$ cat src/rtl/instr_queue.sv
// Instruction queue between fetch and decode: circular FIFO of {instr, pc} entries with flush.
// Define INSTR_QUEUE_BYPASS_EN to let an empty queue forward the enqueued entry combinationally.
module instr_queue #(
    parameter int DEPTH = 8,
    parameter int CNTW  = $clog2(DEPTH + 1)
) (
    input  logic            clk,
    input  logic            rst,
    input  logic            flush,
    input  logic            enq_valid,
    output logic            enq_ready,
    input  logic [31:0]     enq_instr,
    input  logic [31:0]     enq_pc,
    output logic            deq_valid,
    input  logic            deq_ready,
    output logic [31:0]     deq_instr,
    output logic [31:0]     deq_pc,
    output logic [CNTW-1:0] count
);
    localparam int PW = $clog2(DEPTH);

    logic [31:0]   mem_instr [DEPTH];
    logic [31:0]   mem_pc    [DEPTH];
    logic [PW-1:0] head;
    logic [PW-1:0] tail;
    logic          bypass_hit;
    logic          enq_fire;
    logic          deq_fire;
    logic          wr_en;
    logic          rd_en;

`ifdef INSTR_QUEUE_BYPASS_EN
    // Reset must win over forwarding so deq_valid is low while rst is held.
    assign bypass_hit = (count == '0) && enq_valid && !flush && !rst;
`else
    assign bypass_hit = 1'b0;
`endif

    assign enq_ready = (count != CNTW'(DEPTH));
    assign deq_valid = (count != '0) || bypass_hit;
    assign deq_instr = bypass_hit ? enq_instr : mem_instr[head];
    assign deq_pc    = bypass_hit ? enq_pc    : mem_pc[head];

    assign enq_fire = enq_valid && enq_ready && !flush;
    assign deq_fire = deq_valid && deq_ready && !flush;
    // A forwarded entry consumed in the same cycle never touches storage.
    assign wr_en    = enq_fire && !(bypass_hit && deq_ready);
    assign rd_en    = deq_fire && !bypass_hit;

    always_ff @(posedge clk or posedge rst) begin
        if (rst) begin
            head  <= '0;
            tail  <= '0;
            count <= '0;
        end else if (flush) begin
            head  <= '0;
            tail  <= '0;
            count <= '0;
        end else begin
            if (wr_en) tail <= tail + PW'(1);
            if (rd_en) head <= head + PW'(1);
            case ({wr_en, rd_en})
                2'b10:   count <= count + CNTW'(1);
                2'b01:   count <= count - CNTW'(1);
                default: count <= count;
            endcase
        end
    end

    always_ff @(posedge clk or posedge rst) begin
        if (rst) begin
            for (int i = 0; i < DEPTH; i++) begin
                mem_instr[i] <= '0;
                mem_pc[i]    <= '0;
            end
        end else if (wr_en) begin
            mem_instr[tail] <= enq_instr;
            mem_pc[tail]    <= enq_pc;
        end
    end
endmodule

$ cat config.mk
export PLATFORM = ihp-sg13g2
export DESIGN_NAME = instr_queue
export DESIGN_NICKNAME = d
export VERILOG_FILES = /design/src/rtl/instr_queue.sv
export SDC_FILE = /design/constraint.sdc
export NUM_CORES = 1
export LEC_CHECK = 0
export BUFFER_PORTS_ARGS = -buffer_cell sg13g2_buf_4
export CAP_MARGIN = 25
export CORE_MARGIN = 22
export CORE_UTILIZATION = 31
export DETAILED_ROUTE_END_ITERATION = 8
export GPL_TIMING_DRIVEN = 0
export REMOVE_ABC_BUFFERS = 1
export SLEW_MARGIN = 20
export SYNTH_ARGS = -nofsm -noshare
export SYNTH_HDL_FRONTEND = slang
export SYNTH_SLANG_ARGS = --single-unit
$ cat constraint.sdc
create_clock -name clk -period 14.8 [get_ports clk]
set_input_delay 2.96 -clock clk [delete_from_list [all_inputs] [get_ports clk]]
set_output_delay 2.96 -clock clk [all_outputs]
set_load 0.1 [all_outputs]
==> results.py, run 1 <==
metrics = {
    "job": {
        "maxCapViolations": 0,
    },
    "sta": {
        "finalHoldViolCount": 0,
        "maxSlewHeadroom_pct": 81.12,
        "drv_fanout": 1,
        "skew_ns": 0.008239,
        "rsz0062_at_grt": "false",
        "max_freq_mhz": 167.8,
        "finalCriticalPeriod_ns": 5.958,
        "slew_viol_final": 0,
        "tightest_slew_ns": 0.4734,
        "setup_viol_count_final": 0,
        "period_share_pct": 40.26,
    },
    "final_layout": {
        "fillers": 8351,
        "antenna_cells": 0,
        "nets": 1836,
        "instances_no_fill": 1780,
        "final_cell_mix": "mux2_1 (576), dfrbpq_1 (522), buf_1 (242)",
        "final_common_cell": "mux2_1",
        "area_growth_pct": 12.35,
        "final_core_util_pct": 35.22,
        "drive_above_1_share_pct": 13.60,
    },
    "drt": {
        "avgViaCountPerCell": 7.374,
        "drtAntennaViolNets": 0,
        "wl_per_cell_um": 53.59,
        "firstDrtPassIters": 4,
        "num_vias": 13126,
        "drtIter0Drc": 520,
        "drc": 0,
        "wirelength_um": 95390,
    },
    "synth": {
        "synth_cells": 1476,
        "synth_flop_cell": "dfrbpq_1",
        "yosys.area.top_type_share_pct": 57.63,
        "seq_area_frac_synth_pct": 57.63,
        "synth.distinct_cells": 31,
        "ys_top_cells_by_area": "dfrbpq_1 (58%), mux2_1 (24%), mux4_1 (11%)",
        "ys_ff_latch": 522,
        "avgSynthCellArea_um2": 30.06,
        "post-synth-top-area-cell": "dfrbpq_1",
        "syn_area_um2": 44370,
        "synth_warnings": 1,
    },
    "clocking": {
        "cts.sinks": 522,
        "clk_latency_ns": 0.34,
        "cts_root_buf": "buf_16",
        "clkTransAtPathRegs_ns": 0.03,
        "cts_made_buffers": 83,
        "h-tree-depth": 4,
        "cts_hold_buf": 0,
        "cts_buffer_depth": 3,
        "post-cts-setup-buffers": 0,
        "cts_tree": "done",
        "cts_resized": 0,
    },
    "pwr": {
        "clkPwrFrac_pct": 32.9,
        "p_switching_mw": 0.8711,
        "p_leak_nw": 6146,
        "powerDensity_nw_per_um2": 86.93,
        "seq_power_share_pct": 52.2,
        "peakVddDrop_mv": 1.131,
        "comb_power_share_pct": 14.9,
        "p_int_mw": 3.457,
        "netSwitchingFraction_pct": 20.10,
    },
    "grt": {
        "grt_overflow_total": 0,
        "grt_pass1_wl_um": 135800,
        "grt_pass1_vias": 14902,
        "grt_antenna_before_repair": 2,
        "track_usage_pct": 6.929,
        "grt_max_degree": 17,
    },
    "die": {
        "ioPinCount": 139,
        "start_util_pct": 31.35,
        "nWellTaps": 0,
        "fp.dieArea_um2": 178400,
        "placementRows": 99,
        "die_h_um": 422.3,
        "core_area_um2": 141500,
        "die_x_um": 422.3,
    },
    "placement": {
        "routabilityCongestion": 0.4887,
        "place_hpwl_um": 70000,
        "io_buffer_count": 138,
        "dp.cells": 1682,
    },
    "worst_setup_path": {
        "required_ns": 11.84,
        "arrival_ns": 3.00,
        "reg2reg_from": "count[1]",
        "path_max_fanout": 8,
        "reg2reg_to": "mem_pc[135]",
        "crit_end": "deq_pc[25]",
        "timing.critical_path.to_type": "primary output",
        "reg2reg_depth": 9,
        "cp-startpoint": "head[0]",
        "critPathLaunchType": "flip-flop",
        "critPathKind": "reg -> out",
        "r2r_setup_slack_ns": 12.18,
    },
    "run_status": {
        "outcome": "complete, but fails checks",
        "violations": "max-fanout violations",
    },
    "min_path": {
        "hold_path.class": "reg -> reg",
    },
}
through the flow:
stage	power [mW]	setup TNS, ns	worst slack, ns	hold WS (ns)	area [um^2]
6_report	4.334	0	8.842	0.3137	49850
5_1_grt	4.449	0	8.544	0.3224	49850
4_1_cts	4.354	0	8.655	0.3168	49850
3_5_place_dp	2.932	0	9.094	0.3093	45410
3_3_place_gp	3.091	-32.67	-0.2800	0.3087	43650
2_1_floorplan	2.863	0	2.868	0.2989	41650
layout make-up:
class | count | area, um^2 | area share (%)
clock buffers | 98 | 4445 | 8.917
repair buffers | 380 | 3759 | 7.541
inverters | 5 | 27.22 | 0.05459
multi-input cells | 775 | 16050 | 32.19
flip-flops and latches | 522 | 25570 | 51.29
cells by family after synthesis:
group,after synthesis,share of synthesized area (%)
AND/OR/NAND/NOR,49,1.063
buffers and inverters,179,6.203
AO/OA/AOI/OAI,17,0.4006
XOR/XNOR,5,0.1636
flip-flops,522,57.63
multiplexers,704,34.54
critical path: stages (launching register included):
cell and delay (ns):
dfrbpq_1 0.26, buf_1 0.23, buf_1 0.28, buf_1 0.44, buf_1 0.41, buf_1 0.43, mux4_1 0.33, mux2_1 0.14
buf_4 0.15
layer usage:
layer   routed length (um)  track usage [%]  vias to the layer above
Metal1                   -                -                     6592
Metal2               50610            16.52                     6467
Metal3               43990            11.64                       67
Metal4                 796                0                        0
Metal5                   0                0                        -
registers in the layout, summed over array words and instances (netlist names):
| signal | count |
|---|---|
| count | 4 |
| head | 3 |
| mem_instr | 256 |
| mem_pc | 256 |
| tail | 3 |
how the worst min path moves through the flow:
stage | cells past startpoint | endpoint | slack [ns] | from
global route | 1 | mem_pc[153] | 0.32 | mem_pc[153]
floorplan | 1 | mem_instr[128] | 0.30 | mem_instr[128]
finish | 1 | mem_instr[251] | 0.31 | mem_instr[251]
detailed placement | 1 | mem_instr[252] | 0.31 | mem_instr[252]
global placement | 1 | mem_pc[143] | 0.31 | mem_pc[143]
CTS | 1 | mem_pc[254] | 0.32 | mem_pc[254]
power by group through the flow:
stage	logic (mW)	registers (mW)	clock network [mW]
finish	0.645	2.26	1.43
global route	0.683	2.28	1.49
CTS	0.656	2.26	1.43
detailed placement	0.653	2.28	0
global placement	0.725	2.37	0
floorplan	0.538	2.32	0
Yosys cell counts (5+ instances only):
cell	count
buf_1	103
o21ai_1	6
buf_16	26
nand2_1	6
buf_8	22
nor2_1	6
dfrbpq_1	522
a21oi_1	6
mux2_1	576
buf_2	10
buf_4	13
nand2b_1	5
mux4_1	128
inv_1	5
Note: power is estimated with default switching activity, not from simulation.
==> inputs of run 2 (changes only) <==
--- a/config.mk
+++ b/config.mk
@@ -5,6 +5,7 @@
 export SDC_FILE = /design/constraint.sdc
 export NUM_CORES = 1
 export LEC_CHECK = 0
+export ABC_AREA = 1
 export BUFFER_PORTS_ARGS = -buffer_cell sg13g2_buf_4
 export CAP_MARGIN = 25
 export CORE_MARGIN = 22
==> constraint.sdc (replaced) <==
create_clock -name clk -period 5.55 [get_ports clk]
set_input_delay 1.11 -clock clk [delete_from_list [all_inputs] [get_ports clk]]
set_output_delay 1.11 -clock clk [all_outputs]
set_load 0.1 [all_outputs]
==> results.py, run 2 <==
metrics = {
    "sta": {
        "fin_hold_ws_ns": 0.2846,
        "skew_ns": 0.01476,
        "finalHoldViolCount": 0,
        "setup_viol_count_final": 0,
        "tns_ns": 0,
        "max_freq_mhz": 253.5,
        "slew_viol_final": 0,
        "period_share_pct": 71.08,
        "drv_fanout": 1,
        "finalCriticalPeriod_ns": 3.945,
        "rsz0062_at_grt": "false",
        "maxSlewHeadroom_pct": 85.00,
        "tightest_slew_ns": 0.3761,
    },
    "clocking": {
        "h-tree-depth": 4,
        "clk_latency_ns": 0.34,
        "cts_tree": "done",
        "cts_root_buf": "buf_16",
        "cts_hold_buf": 0,
        "clkTransAtPathRegs_ns": 0.02,
        "cts_resized": 0,
        "post-cts-setup-buffers": 0,
        "cts_made_buffers": 83,
        "cts.sinks": 522,
        "cts_buffer_depth": 3,
    },
    "run_status": {
        "outcome": "complete, but fails checks",
        "violations": "max-fanout violations",
    },
    "final_layout": {
        "final_core_util_pct": 34.76,
        "fillers": 9790,
        "instances_no_fill": 3191,
        "final_cell_mix": "o21ai_1 (816), dfrbpq_1 (522), buf_1 (425)",
        "area_growth_pct": 11.52,
        "reg.largest.list": "mem_instr: 256 flops, mem_pc: 256 flops, count: 4 flops",
        "nets": 3247,
        "drive_above_1_share_pct": 15.23,
        "final_common_cell": "o21ai_1",
        "antenna_cells": 0,
    },
    "worst_setup_path": {
        "timing.critical_path.to_type": "primary output",
        "path_max_fanout": 8,
        "reg2reg_to": "head[2]",
        "arrival_ns": 2.83,
        "crit_end": "deq_instr[0]",
        "required_ns": 4.44,
        "r2r_setup_slack_ns": 3.21,
        "critPathKind": "reg -> out",
        "reg2reg_from": "head[0]",
        "reg2reg_depth": 11,
        "critPathLaunchType": "flip-flop",
        "cp-startpoint": "head[0]",
    },
    "grt": {
        "grt_pass1_vias": 21303,
        "grt_pass1_wl_um": 161600,
        "grt_overflow_total": 0,
        "grt_antenna_before_repair": 1,
        "track_usage_pct": 7.403,
        "grt_max_degree": 17,
    },
    "synth": {
        "syn_area_um2": 47420,
        "ys_ff_latch": 522,
        "synth_cells": 2740,
        "synth.distinct_cells": 25,
        "yosys.area.top_type_share_pct": 53.93,
        "synth_most_common_cell": "o21ai_1",
        "ys_top_cells_by_area": "dfrbpq_1 (54%), o21ai_1 (16%), nand2_2 (5.5%)",
        "avgSynthCellArea_um2": 17.31,
        "seq_area_frac_synth_pct": 53.93,
        "synth_flop_cell": "dfrbpq_1",
        "synth_warnings": 1,
        "post-synth-top-area-cell": "dfrbpq_1",
        "synth_common_cells": "o21ai_1 (816), dfrbpq_1 (522), nand2_1 (302), nand2_2 (238), inv_1 (210)",
    },
    "placement": {
        "dp.cells": 3093,
        "routabilityCongestion": 0.5084,
        "io_buffer_count": 138,
        "place_hpwl_um": 81590,
    },
    "die": {
        "die_x_um": 435.1,
        "placementRows": 103,
        "die_h_um": 435.1,
        "core_area_um2": 152100,
        "start_util_pct": 31.17,
        "nWellTaps": 0,
        "ioPinCount": 139,
        "fp.dieArea_um2": 189300,
    },
    "drt": {
        "drtIter0Drc": 1008,
        "avgViaCountPerCell": 6.452,
        "drtAntennaViolNets": 0,
        "wl_per_cell_um": 34.09,
        "num_vias": 20589,
        "firstDrtPassIters": 5,
        "drc": 0,
        "wirelength_um": 108800,
    },
    "pwr": {
        "powerDensity_nw_per_um2": 283.7,
        "p_leak_nw": 6504,
        "netSwitchingFraction_pct": 29.78,
        "comb_power_share_pct": 27.9,
        "p_switching_mw": 4.468,
        "clkPwrFrac_pct": 25.3,
        "peakVddDrop_mv": 5.220,
        "seq_power_share_pct": 46.8,
        "p_int_mw": 10.53,
    },
    "min_path": {
        "worstHoldStart": "mem_pc[231]",
        "hold_depth": 2,
        "hold_path.class": "reg -> reg",
    },
    "job": {
        "maxCapViolations": 0,
    },
}
## run 2: final cells by class
class	instances	area, um^2	share of cell area [%]
Inverter	213	1176	2.223
Clock buffer	98	4445	8.406
Multi-Input combinational cell	1795	16600	31.39
Timing Repair Buffer	563	5088	9.621
Sequential cell	522	25570	48.36
## run 2: worst max-delay path, stage by stage, from the launching register on
cell and delay (ns):
dfrbpq_1 0.17, buf_1 0.24, buf_1 0.27, inv_1 0.10
buf_1 0.24, buf_1 0.19, buf_1 0.18, buf_1 0.23
buf_1 0.25, o21ai_1 0.09, o21ai_1 0.11, nor2_1 0.05
a21oi_1 0.16, buf_4 0.23
## run 2: kinds of logic (layout without fill, tap and decap cells)
family / Yosys count / count (layout) / share of synthesized area (%)
DFF: 522 / 522 / 53.93
AOI/OAI and AO/OA: 1009 / 1009 / 19.44
xor gates and xnor gates: 2 / 2 / 0.06122
and+or+nand+nor: 720 / 720 / 13.06
muxes: 64 / 64 / 2.449
buffers and inverters: 423 / 874 / 11.06
## run 2: metrics by stage
step | power [mW] | worst slack (ns) | cell area (um^2)
after CTS | 15.08 | 1.442 | 52880
after floorplan | 10.33 | -4.532 | 43350
after detailed placement | 11.28 | 1.829 | 48440
final | 15.00 | 1.605 | 52880
after global routing | 15.61 | 1.245 | 52880
after global placement | 11.78 | -8.724 | 45350
## run 2: how the worst min path moves through the flow
| stage | end | slack [ns] |
|---|---|---|
| after detailed placement | mem_pc[242] | 0.28 |
| final | mem_pc[231] | 0.28 |
| after floorplan | mem_instr[224] | 0.27 |
| after CTS | mem_pc[67] | 0.29 |
| after global placement | mem_instr[255] | 0.27 |
| after global routing | mem_instr[207] | 0.29 |
## run 2: layer usage
layer / vias to the layer above / global-route usage, % / wire length (um)
Metal5: - / 0 / 36
Metal4: 3 / 0.04187 / 2406
Metal3: 327 / 12.08 / 48810
Metal2: 9820 / 18.05 / 57520
Metal1: 10439 / - / -
## run 2: power by group through the flow
stage                     Combinational [mW]  Clock (mW)  Sequential [mW]
after global routing                    4.56        3.95             7.10
after CTS                               4.24        3.81             7.02
after global placement                  4.41           0             7.37
after floorplan                         3.11           0             7.21
after detailed placement                4.22           0             7.06
final                                   4.18        3.80             7.02
==> inputs of run 3 (changes only) <==
==> constraint.sdc (replaced) <==
create_clock -name clk -period 3.82 [get_ports clk]
set_input_delay 0.764 -clock clk [delete_from_list [all_inputs] [get_ports clk]]
set_output_delay 0.764 -clock clk [all_outputs]
set_load 0.1 [all_outputs]
==> results.py, run 3 (same netlist as run 2, synthesis figures left out) <==
metrics = {
    "run_status": {
        "violations": "max-fanout violations",
        "outcome": "complete, but fails checks",
    },
    "die": {
        "die_x_um": 435.1,
        "ioPinCount": 139,
        "placementRows": 103,
        "die_h_um": 435.1,
        "core_area_um2": 152100,
        "fp.dieArea_um2": 189300,
        "start_util_pct": 31.17,
        "nWellTaps": 0,
    },
    "sta": {
        "rsz0062_at_grt": "false",
        "finalCriticalPeriod_ns": 3.561,
        "drv_fanout": 1,
        "tightest_slew_ns": 0.3707,
        "period_share_pct": 93.22,
        "finalHoldViolCount": 0,
        "setup_viol_count_final": 0,
        "tns_ns": 0,
        "slew_viol_final": 0,
        "skew_ns": 0.01397,
        "maxSlewHeadroom_pct": 85.22,
        "max_freq_mhz": 280.8,
    },
    "worst_setup_path": {
        "crit_path_frequent_cell": "buf_1",
        "arrival_ns": 2.80,
        "reg2reg_to": "head[2]",
        "critPathLaunchType": "flip-flop",
        "reg2reg_from": "head[0]",
        "required_ns": 3.06,
        "cp_slowest_stage_delay_ns": 0.25,
        "path_max_fanout": 8,
        "timing.critical_path.to_type": "primary output",
        "crit_end": "deq_instr[0]",
        "reg2reg_depth": 11,
        "r2r_setup_slack_ns": 1.62,
        "cp_slowest_cell": "buf_1",
        "cp-startpoint": "head[0]",
        "worstPathCellList": "buf_1, buf_2, inv_1, buf_1, buf_1, buf_1, buf_1, buf_1, o21ai_1, o21ai_1, nor2_1, a21oi_1, buf_4",
        "critPathKind": "reg -> out",
    },
    "clocking": {
        "cts_tree": "done",
        "cts_buffer_depth": 3,
        "clk_latency_ns": 0.34,
        "cts_made_buffers": 83,
        "post-cts-setup-buffers": 0,
        "clkTransAtPathRegs_ns": 0.02,
        "cts_root_buf": "buf_16",
        "cts_resized": 0,
        "h-tree-depth": 4,
        "cts.sinks": 522,
        "cts_hold_buf": 0,
    },
    "drt": {
        "firstDrtPassIters": 5,
        "avgViaCountPerCell": 6.450,
        "drc": 0,
        "wl_metal3_um": 48770,
        "routedLengthmetal2_um": 57490,
        "wl_metal4_um": 2447,
        "num_vias": 20583,
        "drtAntennaViolNets": 0,
        "wirelength_um": 108700,
        "wl_per_cell_um": 34.08,
        "drtIter0Drc": 950,
    },
    "final_layout": {
        "final_cell_mix": "o21ai_1 (816), dfrbpq_1 (522), buf_1 (421)",
        "area_growth_pct": 11.53,
        "drive_above_1_share_pct": 15.33,
        "reg.largest.list": "mem_instr: 256 flops, mem_pc: 256 flops, count: 4 flops",
        "final_common_cell": "o21ai_1",
        "final_core_util_pct": 34.77,
        "nets": 3246,
    },
    "grt": {
        "track_usage_pct": 7.403,
        "grt_overflow_total": 0,
        "grt_pass1_wl_um": 161600,
        "grt_antenna_before_repair": 1,
        "grt_pass1_vias": 21303,
        "grt_max_degree": 17,
    },
    "pwr": {
        "p_leak_nw": 6503,
        "peakVddDrop_mv": 7.582,
        "powerDensity_nw_per_um2": 412.2,
    },
    "placement": {
        "routabilityCongestion": 0.5084,
        "io_buffer_count": 138,
        "place_hpwl_um": 81590,
    },
    "min_path": {
        "hold_path.class": "reg -> reg",
    },
    "job": {
        "maxCapViolations": 0,
    },
}
==> run 3: cell types whose count changed in the layout (fill, tap and decap cells not counted), sizes merged <==
cell | previous run | this run
buf | 661 | 660
antennanp | 0 | 1
==> run 3: worst min-delay path by stage <==
stage / endpoint / from / cells past startpoint
after floorplan: mem_instr[224] / mem_instr[224] / 2
after global placement: mem_instr[255] / mem_instr[255] / 2
after detailed placement: mem_pc[242] / mem_pc[242] / 2
after CTS: mem_pc[67] / mem_pc[67] / 2
after global routing: mem_instr[207] / mem_instr[207] / 2
final: mem_pc[231] / mem_pc[231] / 2
==> run 3: worst max-delay path, delay by kind of cell, from the launching register on <==
kind	cells	cell delay [ns]
and+or+nand+nor	1	0.05
AOI/OAI and AO/OA	3	0.36
DFF	1	0.17
buffers and inverters	9	1.87
==> run 3: routing by layer <==
metal	global-route usage, %	share of wire, %	vias up
Metal2	18.05	53	9820
Metal4	0.04187	2.3	3
Metal5	0	0.033	-
Metal1	-	-	10440
Metal3	12.08	45	320
==> run 3: stage by stage <==
| stage | setup slack, ns | total power, mW | cell area [um^2] | hold slack [ns] | instances |
|---|---|---|---|---|---|
| 2_1_floorplan | -5.916 | 15.00 | 43350 | 0.2657 | 2530 |
| 3_3_place_gp | -10.11 | 17.04 | 45350 | 0.2747 | 2668 |
| 3_5_place_dp | 0.4452 | 16.39 | 48440 | 0.2787 | 3093 |
| 4_1_cts | 0.05773 | 21.90 | 52880 | 0.2861 | 3191 |
| 5_1_grt | 0.02072 | 22.68 | 52880 | 0.2938 | 3190 |
| 6_report | 0.2591 | 21.80 | 52890 | 0.2847 | 3191 |
==> run 3: cell type report <==
type / instances / area [um^2]
sequential: 522 / 25570
antenna: 1 / 5.443
multi-input combinational: 1795 / 16600
inverter: 213 / 1176
fill: 9791 / 99240
timing repair buffer: 562 / 5086
clock buffer: 98 / 4445
==> run 3: power by group <==
group,switching (mW),internal (mW)
combinational,4.13,1.94
clock,1.79,3.72
sequential,0.572,9.64
